`src/rtl/md5_pkg.sv`:
```
// Shared MD5 constants, FSM state type and block word/byte addressing helpers.
package md5_pkg;

    localparam int unsigned MD5_BLOCK_W = 512;
    localparam int unsigned MD5_WORD_W  = 32;

    localparam logic [31:0] MD5_A = 32'h67452301;
    localparam logic [31:0] MD5_B = 32'hefcdab89;
    localparam logic [31:0] MD5_C = 32'h98badcfe;
    localparam logic [31:0] MD5_D = 32'h10325476;

    typedef enum logic [1:0] {
        ST_IDLE = 2'd0,
        ST_RUN  = 2'd1,
        ST_DONE = 2'd2
    } state_t;

    // Word w of a block lives at the top end: word 0 is bits [511:480].
    function automatic logic [31:0] md5_word(input logic [511:0] blk, input int unsigned w);
        return blk[511 - 32*w -: 32];
    endfunction

    // Little-endian byte j inside its word, expressed as a block bit offset.
    function automatic int unsigned md5_byte_lsb(input int unsigned j);
        return MD5_BLOCK_W - MD5_WORD_W - MD5_WORD_W*(j/4) + 8*(j%4);
    endfunction

endpackage

```
`src/rtl/md5_pad.sv`:
```
// Builds the single padded MD5 block for a short key from its digit vector.
module md5_pad
    import md5_pkg::*;
#(
    parameter int unsigned KEY_LEN   = 4,
    parameter logic [7:0]  CHAR_BASE = 8'h61,
    parameter int unsigned DIGIT_W   = 5
) (
    input  logic [KEY_LEN*DIGIT_W-1:0] digits,
    output logic [MD5_BLOCK_W-1:0]     block
);

    always_comb begin
        block = '0;
        for (int unsigned j = 0; j < KEY_LEN; j++) begin
            block[md5_byte_lsb(j) +: 8] = CHAR_BASE + 8'(digits[j*DIGIT_W +: DIGIT_W]);
        end
        block[md5_byte_lsb(KEY_LEN) +: 8] = 8'h80;
        // Word 14 carries the message length in bits.
        block[md5_byte_lsb(56) +: 32] = 32'(KEY_LEN*8);
    end

endmodule

```
`src/rtl/md5_msg_gen.sv`:
```
// Enumerates every KEY_LEN-character candidate key and presents each one as
// a padded MD5 block with initial chaining values to a downstream round pipeline.
module md5_msg_gen
    import md5_pkg::*;
#(
    parameter int unsigned KEY_LEN   = 4,
    parameter logic [7:0]  CHAR_BASE = 8'h61,
    parameter int unsigned RADIX     = 26
) (
    input  logic         clk,
    input  logic         rst_n,
    input  logic         start,
    input  logic         stop,
    input  logic         ready,
    output logic         valid,
    output logic [31:0]  a_out,
    output logic [31:0]  b_out,
    output logic [31:0]  c_out,
    output logic [31:0]  d_out,
    output logic [511:0] m_out,
    output logic [39:0]  idx_out,
    output logic         busy,
    output logic         done
);

    localparam int unsigned DIGIT_W = (RADIX > 1) ? $clog2(RADIX) : 1;
    localparam int unsigned IDX_W   = 40;
    localparam int unsigned DIGS_W  = KEY_LEN * DIGIT_W;
    localparam logic [DIGIT_W-1:0] DIGIT_MAX = DIGIT_W'(RADIX - 1);

    state_t                   state_q, state_d;
    logic [DIGS_W-1:0]        digits_q, digits_d, digits_inc;
    logic [IDX_W-1:0]         idx_q, idx_d;
    logic [MD5_BLOCK_W-1:0]   m_q, m_d, pad_block;
    logic                     valid_q, valid_d;
    logic                     busy_q, busy_d;
    logic                     done_q, done_d;
    logic                     xfer;
    logic                     last;
    logic                     carry;
    logic                     clear;

    assign xfer = valid_q & ready;

    // Ripple increment of the digit vector; last flags the all-max candidate.
    always_comb begin
        digits_inc = digits_q;
        carry      = 1'b1;
        last       = 1'b1;
        for (int unsigned i = 0; i < KEY_LEN; i++) begin
            if (digits_q[i*DIGIT_W +: DIGIT_W] != DIGIT_MAX) begin
                last = 1'b0;
            end
            if (carry) begin
                if (digits_q[i*DIGIT_W +: DIGIT_W] == DIGIT_MAX) begin
                    digits_inc[i*DIGIT_W +: DIGIT_W] = '0;
                end else begin
                    digits_inc[i*DIGIT_W +: DIGIT_W] = digits_q[i*DIGIT_W +: DIGIT_W] + DIGIT_W'(1);
                    carry = 1'b0;
                end
            end
        end
    end

    always_ff @(posedge clk or negedge rst_n) begin
        if (!rst_n) begin
            state_q <= ST_IDLE;
        end else begin
            state_q <= state_d;
        end
    end

    // Stop has priority over start and over reaching the last candidate.
    always_comb begin
        state_d = state_q;
        case (state_q)
            ST_IDLE: if (start && !stop) state_d = ST_RUN;
            ST_RUN: begin
                if (stop) begin
                    state_d = ST_IDLE;
                end else if (xfer && last) begin
                    state_d = ST_DONE;
                end
            end
            ST_DONE: begin
                if (stop) begin
                    state_d = ST_IDLE;
                end else if (start) begin
                    state_d = ST_RUN;
                end
            end
            default: state_d = ST_IDLE;
        endcase
    end

    assign clear = (state_q != ST_RUN) && (state_d == ST_RUN);

    always_comb begin
        valid_d  = (state_d == ST_RUN);
        busy_d   = (state_d == ST_RUN);
        done_d   = (state_d == ST_DONE);
        digits_d = digits_q;
        idx_d    = idx_q;
        if (clear) begin
            digits_d = '0;
            idx_d    = '0;
        end else if (xfer) begin
            digits_d = digits_inc;
            idx_d    = idx_q + IDX_W'(1);
        end
    end

    md5_pad #(
        .KEY_LEN   (KEY_LEN),
        .CHAR_BASE (CHAR_BASE),
        .DIGIT_W   (DIGIT_W)
    ) u_pad (
        .digits (digits_d),
        .block  (pad_block)
    );

    // The block is re-registered only when the candidate changes, so it holds under backpressure.
    assign m_d = (clear || xfer) ? pad_block : m_q;

    always_ff @(posedge clk or negedge rst_n) begin
        if (!rst_n) begin
            valid_q  <= 1'b0;
            busy_q   <= 1'b0;
            done_q   <= 1'b0;
            digits_q <= '0;
            idx_q    <= '0;
            m_q      <= '0;
        end else begin
            valid_q  <= valid_d;
            busy_q   <= busy_d;
            done_q   <= done_d;
            digits_q <= digits_d;
            idx_q    <= idx_d;
            m_q      <= m_d;
        end
    end

    assign valid   = valid_q;
    assign busy    = busy_q;
    assign done    = done_q;
    assign idx_out = idx_q;
    assign m_out   = m_q;
    assign a_out   = MD5_A;
    assign b_out   = MD5_B;
    assign c_out   = MD5_C;
    assign d_out   = MD5_D;

endmodule

```
`config.mk`:
```
export PLATFORM = ihp-sg13g2
export DESIGN_NAME = md5_msg_gen
export DESIGN_NICKNAME = d
export VERILOG_FILES = /design/src/rtl/md5_pkg.sv /design/src/rtl/md5_pad.sv /design/src/rtl/md5_msg_gen.sv
export SDC_FILE = /design/constraint.sdc
export NUM_CORES = 1
export LEC_CHECK = 0
export BUFFER_PORTS_ARGS = -buffer_cell sg13g2_buf_2
export CAP_MARGIN = 20
export CORE_AREA = 20 20 214 217
export DETAILED_ROUTE_END_ITERATION = 16
export DIE_AREA = 0 0 234 237
export HOLD_SLACK_MARGIN = 0.05
export PLACE_DENSITY = 0.71
export SYNTH_ARGS = -nofsm -noshare
export SYNTH_HDL_FRONTEND = slang
export SYNTH_SLANG_ARGS = --single-unit
export TNS_END_PERCENT = 10
```
`constraint.sdc`:
```
create_clock -name clk -period 2.8 [get_ports clk]
set_input_delay 0.28 -clock clk [delete_from_list [all_inputs] [get_ports clk]]
set_output_delay 0.28 -clock clk [all_outputs]
set_load 0.005 [all_outputs]
```
==> metrics list, run 1 <==
- For this run the aggregate overflow at the end of global routing stands at 0.
- The worst pin sits at a relative slew slack of 81.0%.
- Clock Latency Late Sink: 0.29 ns
- Critical-path cell list: buf_1 > and2_1 > a21oi_1 > buf_1 > buf_1 > nor2b_1 > o21ai_1 > nor2b_2
- The tree built by TritonCTS fans out to 91 sinks.
- The wire-length estimate of the detail-placed layout is 33500 um.
- Measured along the y axis, the die boundary spans 237 um.
- Period utilization: 64.9%
- Dividing the detail-routed via count by the number of cells gives 4.11.
- The tool flagged a number of max-cap violations equal to 0.
- The number of slew-limit violations in the final report is 0.
* Critical Path Most Common Cell: buf_1
- The largest single stage delay on the critical path is 0.42 ns.
* Data arrival time of the worst path: 1.98 ns
- The average instance in the mapped netlist occupies 11.7 um2.
* Count of port buffers added during placement: 81
- Adding up every negative setup slack in the final design gives 0 ns.
- TritonCTS built the clock tree.
- Kind of end point of the critical path: flip-flop
- Largest fanout on the critical path: 8
- For this design the static power due to leakage is 1.47 uW.
- The first TritonRoute pass finished after 4 iterations.
- For this run, design rule violations remaining after detail routing come to 0.
* Number of cells produced by synthesis: 1124
- Main combinational cell family by area after synthesis: buffers and inverters
* RD Place Congestion: 0.766
- The final-report hold violation count is 0.
- Area inside the core boundary: 37300 um2
- CTS Hold Buffers Added: 0
* Std-Cell Rows: 51
- In this run the critical register-to-register path is captured at idx_out[31]$_DFFE_PN0P_.
* Antenna-violating nets left: 0
- Metal2 Wirelength: 18800 um
- The max-fanout violation count came to 1.
- Share of cells above drive strength 1: 8.69%
* Metal3 routed wirelength: 18300 um
* All-layer global routing usage: 8.20%
- Synthesized-area fraction occupied by xor and xnor cells: 5.65%
- Num tapcells: 0
- Counting the buffers created by CTS gives 17.
- The min-delay analysis places its worst path in the category in2reg.
- Required time at the endpoint of the critical path: 2.97 ns
- Buffers from clock root to sink, at most: 2
* Top area cells in the synthesized netlist: buf_1, dfrbpq_1, nor2_1
* Maximum clock frequency: 0.551 GHz
- Diode count: 0
- VDD sags by at most 5.70 mV.
* Run status: finished, violations left
- Synthesis Warnings: 1
* Slowest library cell on the worst path: a21oi_1
* Crit path kind: reg2reg
* Number of levels the H-tree was split into: 4
- Worst Setup EP: idx_out[31]$_DFFE_PN0P_
- At the pin with the least slew margin, the transition time is 0.476 ns.
- After detailed routing, the average wire length per cell comes to 30.8 um.
- List of most frequent post-synthesis cells: buf_1, dfrbpq_1, nor2_1
* First-pass GRT wire length: 49500 um
- Sequential cells were found to cover 34.0% of the synthesized design area.
* Tmin final: 1.82 ns
- Proportion of synthesized area in mux cells: 0.970%
- The number of setup buffers added after CTS is 0.
* Launching instance or port of the critical path: busy$_DFF_PN0_
- Die outline width: 234 um
* Vias: 5056
- Clock-pin slew of the registers on the worst-case setup and hold paths: 0.03 ns
- Setup repair after global routing left no endpoint under its margin.
* Worst reg-to-reg path cell count: 8
- Total I/O pin count: 688
- Type of element launching the critical path: flip-flop
- Power per unit of standard cell area: 236 nW/um2
- The number of antenna violations at the first check in global routing came to 0.
- For this configuration, the core starts out at a cell density of 35.1%.
* Total die area: 55500 um2
* Routed wire length: 37900 um
* Post-synthesis simple-gate area fraction: 16.3%
- The first routing iteration left 222 violations.
- Post-layout power: 3430 uW
- The most used flip-flop cell after synthesis is dfrbpq_1.
- Layout-stage area growth over the synthesis result: 10.8%
- The largest total area in the synthesized netlist belongs to buf_1.
* Cells resized by post-CTS repair: 0
- The via count of the first global-routing pass was 5522.
- The number of different library cells used by synthesis comes to 33.
* Compound-Gate Fraction of Synth Area: 5.55%
* Area share of the leading cell type in the synthesized netlist: 34.8%
- For this run, the post-layout net count is 1233.
- Root Buffer Master: buf_8
* Synthesized cell area: 13100 um2
- Entering global routing, the biggest net connects 17 pins.
- R2R setup slack: 0.98 ns
- Amount of wire on Metal4 after detailed routing: 807 um
- Among all cell types in the netlist, the one instantiated most often is buf_1.
* Violations in the final reports: fanout limit
- Reg2reg start: busy$_DFF_PN0_
- Clk_skew: 0.00796 ns
- Top Metal Used: Metal4
* Flip-flop and latch count after synthesis: 91
- Number of failing setup endpoints in the final timing report: 0
- Fill count: 2337
## stage by stage
step,util [%],worst slack (ns),std cells,hold slack [ns],instance area (um2)
after floorplan,-,1.29,1728,0.270,17500
after global placement,36.8,0.996,1209,0.276,13700
after detailed placement,36.8,0.961,1209,0.279,13700
after CTS,38.9,1.00,1231,0.125,14500
after global routing,38.9,0.846,1231,0.133,14500
final,38.9,0.984,1231,0.131,14500
## worst max-delay path, delay by kind of cell (launching register included)
kind | cells | cell delay [ns]
flops | 1 | 0.25
compound gates | 2 | 0.48
buf+inv | 3 | 0.55
simple gates | 3 | 0.41
## final cells by class
| class | instances | area [um2] | area share [%] |
|---|---|---|---|
| sequential | 91 | 4460 | 30.7 |
| tie | 606 | 4400 | 30.3 |
| multi-input combinational | 368 | 3730 | 25.7 |
| timing repair buffer | 123 | 1040 | 7.16 |
| clock buffer | 17 | 749 | 5.16 |
| inverter | 21 | 114 | 0.787 |
| clock inverter | 5 | 27.2 | 0.187 |
## placed cells by master, fill, tap and decap left out, drive strengths merged, types with 28 or more instances in the layout
cell      n
buf     140
dfrbpq   91
nand2    49
nand3    31
nor2     66
o21ai    32
tiehi    64
tielo   542
xor2     28
## sequential cells by signal, summed over array words and instances (netlist names)
signal	cells
digits_q	20
done	1
idx_out	40
m_out	29
busy	1
## logic make-up (layout without fill, tap and decap cells)
logic type,count (synthesis),count (layout)
multiplexers,7,7
XOR/XNOR,51,51
AO/OA/AOI/OAI,74,74
flip-flops,91,91
AND/OR/NAND/NOR,236,236
buffers and inverters,663,166
other,2,606
## worst min path at each step
stage,startpoint,to,slack (ns),cells after the start
final,stop,done$_DFF_PN0_,0.13,2
after CTS,stop,done$_DFF_PN0_,0.13,2
after detailed placement,m_out[481]$_DFFE_PN0P_,m_out[481]$_DFFE_PN0P_,0.28,2
after floorplan,m_out[508]$_DFFE_PN0P_,m_out[508]$_DFFE_PN0P_,0.27,2
after global placement,m_out[481]$_DFFE_PN0P_,m_out[481]$_DFFE_PN0P_,0.28,2
after global routing,stop,done$_DFF_PN0_,0.13,2
## report_power, final
| part | internal (uW) | switching (uW) |
|---|---|---|
| logic | 64.6 | 262 |
| clock network | 859 | 395 |
| registers | 1820 | 32.7 |
## layer usage
layer	up-vias	GRT usage, %
Metal5	-	0
Metal1	2645	-
Metal3	121	14.9
Metal2	2290	17.8
Metal4	0	0.480
Note: power is estimated with default switching activity, not from simulation.
==> run 2: changes to the inputs <==
clock period = 1.7 ns   (was 2.8 ns; I/O delays follow)
==> metrics list, run 2 (synthesis results as in run 1) <==
* Run status: finished, violations left
- The checks that failed: fanout limit.
- After the flow finishes, the layout carries non-filler instances totaling 1252.
- Detailed Route Iter0 Violations: 230
* Required time at the endpoint of the critical path: 1.88 ns
- Type of element launching the critical path: input port
- After routing, the total negative slack on setup checks comes to 0 ns.
* Flip-flop count of the largest register after layout: 40
- In this run, CTS created clock tree buffers numbering 17.
* Number of antenna violations at the first check in global routing: 0
- Area inside the core boundary: 37300 um2
- Fill count: 2320
* Clk_skew: 0.00776 ns
- First-pass iteration count of the detailed router: 4
- Transition at the pin with the smallest max-transition slack: 0.405 ns
- Drt drc: 0
- The floorplan has 51 rows.
- Antenna-violating nets left: 0
* Vias: 5080
- Static leakage: 1.47 uW
- Final Util: 39.4%
* Number of failing setup endpoints in the final timing report: 0
* Launching instance or port of the critical path: stop
- Hold timing on the final database bottoms out at a slack of 0.0808 ns.
- Largest fanout on the critical path: 7
- In this run the tool buffered the top-level ports with 81 buffer cells.
* All-layer global routing usage: 8.33%
- In this run the clock root is driven by a buf_8.
- Worst reg-to-reg path cell count: 6
- Via count of the first global-routing pass: 5692
- For the worst-skew pair, the clock arrives at the later sink with an insertion delay of 0.30 ns.
* Kind of end point of the critical path: flip-flop
- The final-report hold violation count is 0.
- The max-fanout violation count was 1.
- The die covers 55500 um2.
- R2R setup slack: 0.13 ns
- Cell Count Post-Placement: 1227
- Starting utilization of the core area: 35.1%
- Routed wire length: 38300 um
* Setup slack after placement: 0.142 ns
- Wire length per cell: 30.6 um
- Buffers from clock root to sink, at most: 2
- First-pass GRT wire length: 50300 um
- The repair_antennas step left the layout with diodes totalling 0.
- RD Place Congestion: 0.766
- Reg2reg start: idx_out[21]$_DFFE_PN0P_
* Num Clock Sinks: 91
- Capture instance of the worst register-to-register path: idx_out[39]$_DFFE_PN0P_
- Of the cells placed in the final design, the portion with a size suffix greater than 1 is 8.71%.
- Data arrival time of the worst path: 1.77 ns
* Final Slew Violations: 0
* Total I/O pin count: 688
* Tmin final: 1.59 ns
- For this run, the top clock speed supported by timing is 0.630 GHz.
- From synthesis to final layout, the design area changed by 12.1%.
- For this floorplan the total number of well-tap instances is 0.
- Setup repair after global routing left no endpoint under its margin.
- Across all setup checks in the final design, the least slack found is 0.113 ns.
- The detailed router put a total of 19300 um of wire on Metal2.
* Sum of overflow across all layers after global routing: 0
* Clock-pin slew of the registers on the worst-case setup and hold paths: 0.03 ns
- The die is 234 um wide.
- Estimated wirelength of the detail-placed design: 33700 um
- Crit path kind: in2reg
- Max-slew headroom at the worst pin: 83.8%
* Worst Setup EP: idx_out[31]$_DFFE_PN0P_
- Summed over all nets, wire length on Metal4 after detailed routing comes to 707 um.
- Period utilization: 93.4%
- Metal3 routed wirelength: 18300 um
- The tool flagged a number of max-cap violations equal to 0.
- In the layout the commonest cells are tielo, dfrbpq_1, buf_2.
* Post-detailed-route via-to-cell ratio: 4.06
* Y dimension of the die: 237 um
* Leading cell type in the layout, fill and taps excluded: tielo
* Hold crit path type: in2reg
* Final net count: 1254
* Largest net degree at the start of global routing: 17
* Power per unit of standard cell area: 386 nW/um2
- Max VDD drop: 5.33 mV
* Number of levels the H-tree was split into: 4
- Clock tree from TritonCTS: built
[run 2: cell types whose count changed in the layout (fill, tap and decap cells not counted), sizes merged]
cell and delta:
buf +20, dlygate4sd3 +1
[run 2: worst min path at each step]
stage / start / slack (ns) / to / cells past startpoint
after CTS: start / 0.06 / m_out[498]$_DFFE_PN0P_ / 2
after detailed placement: m_out[481]$_DFFE_PN0P_ / 0.28 / m_out[481]$_DFFE_PN0P_ / 2
after global placement: m_out[483]$_DFFE_PN0P_ / 0.28 / m_out[483]$_DFFE_PN0P_ / 2
after global routing: start / 0.08 / m_out[498]$_DFFE_PN0P_ / 2
after floorplan: stop / 0.22 / done$_DFF_PN0_ / 1
final: start / 0.08 / m_out[498]$_DFFE_PN0P_ / 2
[run 2: worst max-delay path, cell delays in order]
cell and delay, ns:
dlygate4sd3_1 0.38, buf_2 0.10, nor2_1 0.19, a21oi_1 0.27, buf_1 0.22, buf_1 0.20
nor2b_1 0.09, o21ai_1 0.05, nor2b_2 0.09
[run 2: cell type report]
| type | count | area [um2] | share of cell area, % |
|---|---|---|---|
| clock buffers | 17 | 749 | 5.10 |
| clock inverters | 5 | 27.2 | 0.185 |
| multi-input cells | 368 | 3730 | 25.4 |
| repair buffers | 144 | 1200 | 8.21 |
| inverters | 21 | 114 | 0.779 |
| tie cells | 606 | 4400 | 30.0 |
| flip-flops and latches | 91 | 4460 | 30.4 |
[run 2: metal layers]
metal | global-route usage (%) | vias to the layer above | share of wire [%]
Metal5 | 0 | - | 0
Metal4 | 0.416 | 0 | 1.8
Metal3 | 14.9 | 80 | 48
Metal2 | 18.4 | 2308 | 50
Metal1 | - | 2692 | -
[run 2: repair_timing]
action	in CTS	in global routing
hold endpoints to repair	1	0
gates resized for setup	0	0
endpoints found under the setup margin	0	3
hold buffers	1	0
setup buffers	0	2
[run 2: power breakdown]
group	internal [uW]	switching, uW	total [uW]
clock	1420	663	2080
combinational	112	436	549
sequential	2990	50.5	3040
total	4520	1150	5670
[run 2: stage by stage]
step | power [uW] | cell area (um2)
floorplan | 3600 | 17500
global placement | 3500 | 13900
detailed placement | 3500 | 13900
CTS | 5590 | 14700
global route | 5870 | 14700
finish | 5670 | 14700
==> run 3: changes to the inputs <==
CORE_AREA = not set   (was 20 20 214 217)
CORE_MARGIN = 20   (was not set)
CORE_UTILIZATION = 50   (was not set)
CTS_CLUSTER_SIZE = 7   (was not set)
DIE_AREA = not set   (was 0 0 234 237)
PLACE_DENSITY = 0.73   (was 0.71)
SYNTH_HIERARCHICAL = 1   (was not set)
==> metrics list, run 3 <==
- Largest fanout on the critical path: 5
* RD Place Congestion: 0.576
- The max-fanout violation count is 1.
- Final Util: 63.8%
- Input and output buffers added on the ports amount to 559.
- Synthesized area per cell: 21.5 um2
- The longest clock path from root to sink contains 3 buffers.
* Flip-flop count of the largest register after layout: 512
- Based on the critical path, the design can be clocked at up to 0.613 GHz.
* Setup repair after global routing missed its margin: true
- List of most frequent post-synthesis cells: buf_1, dfrbpq_1, mux2_1
- Run status: finished, violations left
* Power per unit of standard cell area: 725 nW/um2
* Static leakage: 2.55 uW
* Max-slew headroom at the worst pin: 87.3%
- Vias: 15500
* Number of failing setup endpoints in the final timing report: 0
- Antenna-violating nets left: 0
* Final standard cell area without fillers: 57900 um2
* Root Buffer Master: buf_16
* Clk_skew: 0.00932 ns
- Of the synthesized area, sequential elements account for 60.8%.
- Post-synth cell types: 34
- The first detailed-routing pass took 4 iterations.
- Layout-stage area growth over the synthesis result: 25.1%
- Post-detailed-route via-to-cell ratio: 5.19
- In the synthesized netlist the dominant register cell turns out to be dfrbpq_1.
- Drt drc: 0
* Num Clock Sinks: 574
- Measured in cells, the most critical reg-to-reg path has a length of 9.
- Clock-pin slew of the registers on the worst-case setup and hold paths: 0.02 ns
* Violations in the final reports: fanout limit
- Starting utilization of the core area: 51.0%
* Fill count: 4047
* Diode count: 0
* Number of levels the H-tree was split into: 4
- The largest single stage delay on the critical path is 0.20 ns.
- The worst setup path is of the reg2reg kind.
* Num tapcells: 0
* Critical-path cell list: nand3_1 > nor4_2 > buf_2 > buf_1 > nand4_1 > a21oi_2 > and3_2 > nand3_1 > mux2_1
* Final hold violation count: 0
- The worst path needs 1.63 ns of the cycle, external delays included.
- For flop-to-flop paths, the worst setup slack is 0.07 ns.
- Kind of end point of the critical path: flip-flop
- At the worst endpoint, the required time is 1.92 ns.
* Transition at the pin with the smallest max-transition slack: 0.319 ns
- Period utilization: 96.0%
- Max-cap check violation count: 0
- Detailed routing placed a total of 878 um of wire on Metal4.
- The number of clock buffers added by TritonCTS is 99.
* Data arrival time of the worst path: 1.85 ns
- Across the VDD grid, the largest voltage drop is 14.5 mV.
- Final net count: 2985
- The share of synthesized area in the top cell type comes to 60.8%.
- Of the cells placed in the final design, the portion with a size suffix greater than 1 is 25.2%.
* Metal3 routed wirelength: 42000 um
* First-pass GRT wire length: 136000 um
- Wire length per cell: 31.5 um
- By area the synthesized netlist is led by dfrbpq_1, mux2_1, buf_1.
- In this run the cell area measured after placement is 52600 um2.
- Detailed placement finished with a half-perimeter wire length of 75700 um.
- TritonCTS built the clock tree.
* Type of element launching the critical path: flip-flop
* Cell type with the largest total area after synthesis: dfrbpq_1
- Flip-flop and latch count after synthesis: 574
- The number of slew-limit violations in the final report came to 0.
- All-layer global routing usage: 10.0%
* Area inside the core boundary: 90700 um2
- The initialized floorplan defines 79 standard-cell rows.
* Total die area: 118000 um2
- In this run the cell area of the synthesized design comes to 46300 um2.
- Y dimension of the die: 344 um
- Die outline width: 344 um
* Leading cell type in the layout, fill and taps excluded: buf_2
- For this run, the number of Yosys warnings is 4.
- Global routing finished with a remaining overflow of 0.
- Depth of the worst hold-timing path: 3
- The via count of the first global-routing pass was 16700.
* Slowest library cell on the worst path: nor4_2
- In the layout the commonest cells are buf_2, dfrbpq_1, tielo.
- The number of antenna violations at the first check in global routing was 0.
- The most numerous cell type found on the critical path is nand3_1.
- Synthesis handed over a netlist of 2157 instances.
- By instance count, the leading cell after synthesis is buf_1.
- Hold crit path type: in2reg
- Total I/O pin count: 688
- Routed wire length: 94300 um
- For this block, the initial DRC count from the detailed router was 673.
- Largest net degree at the start of global routing: 17
- For this block, wires on Metal2 add up to 51400 um.
- At the later pin of the worst-skew pair, clock insertion delay measures 0.34 ns.
==> run 3: cell count changes in the layout (fill, tap and decap cells not counted), moves of 6 or more <==
cell	delta
buf_1	+146
buf_16	+97
buf_2	+521
buf_8	+11
dfrbpq_1	+481
mux2_1	+508
nor2_1	-24
o21ai_1	-8
or4_1	+10
xor2_1	-6
==> run 3: worst paths after layout <==
check | from | to
worst max-delay path | state_q[0]$_DFF_PN0_ | m_out[502]$_DFFE_PN0P_
worst min-delay path | ready | idx_out[0]$_DFFE_PN0P_
max in group asynchronous | rst_n | m_out[1]$_DFFE_PN0P_
worst max register to register | state_q[0]$_DFF_PN0_ | m_out[502]$_DFFE_PN0P_
worst min register to register | m_out[145]$_DFFE_PN0P_ | m_out[145]$_DFFE_PN0P_
min in group asynchronous | rst_n | m_out[11]$_DFFE_PN0P_
==> run 3: cells by family after synthesis <==
| logic type | Yosys count | synth area share, % |
|---|---|---|
| xor gates and xnor gates | 42 | 1.32 |
| other | 4 | 0.0627 |
| AOI/OAI and AO/OA | 59 | 1.23 |
| buffers and inverters | 732 | 11.7 |
| DFF | 574 | 60.8 |
| and+or+nand+nor | 231 | 4.73 |
| muxes | 515 | 20.2 |
==> run 3: worst max-delay path: cells and delay by family (launching register included) <==
family | cells | cell delay, ns
muxes | 1 | 0.14
DFF | 1 | 0.19
AOI/OAI and AO/OA | 1 | 0.14
and+or+nand+nor | 5 | 0.80
buffers and inverters | 2 | 0.25
==> run 3: metrics by stage <==
step | cells | worst slack [ns] | TNS, ns | power (uW) | hold slack (ns)
final | 2992 | 0.0682 | 0 | 42000 | 0.159
after global routing | 2992 | -0.0731 | -0.318 | 43200 | 0.133
after CTS | 2987 | 0.0222 | 0 | 42100 | 0.106
after detailed placement | 2872 | 0.0273 | 0 | 28200 | 0.309
after global placement | 2871 | 0.0808 | 0 | 28000 | 0.303
after floorplan | 2761 | -0.0283 | -0.0383 | 25000 | 0.223
==> run 3: metal layers <==
metal	vias to the layer above	track usage (%)	share of wire, %
Metal5	-	0	0.0042
Metal2	7121	24.9	55
Metal1	8235	-	-
Metal4	2	0.0179	0.93
Metal3	163	16.1	45
==> run 3: layout make-up <==
class / count / area [um2] / area share (%)
repair buffers: 827 / 7330 / 12.7
inverters: 23 / 125 / 0.216
tie cells: 608 / 4410 / 7.62
multi-input cells: 847 / 12800 / 22.1
flip-flops and latches: 574 / 28100 / 48.6
clock buffers: 113 / 5130 / 8.85
==> run 3: what timing repair did <==
| action | in CTS | in global routing |
|---|---|---|
| gates resized for setup | 0 | 24 |
| setup buffers | 0 | 5 |
| hold buffers | 2 | 0 |
| hold endpoints to repair | 1 | 0 |
| setup endpoints to repair | 0 | 21 |
==> run 3: power breakdown <==
| part | switching (uW) | internal (uW) |
|---|---|---|
| sequential | 1140 | 21500 |
| combinational | 2320 | 3090 |
| clock | 4250 | 9620 |
| total | 7710 | 34300 |
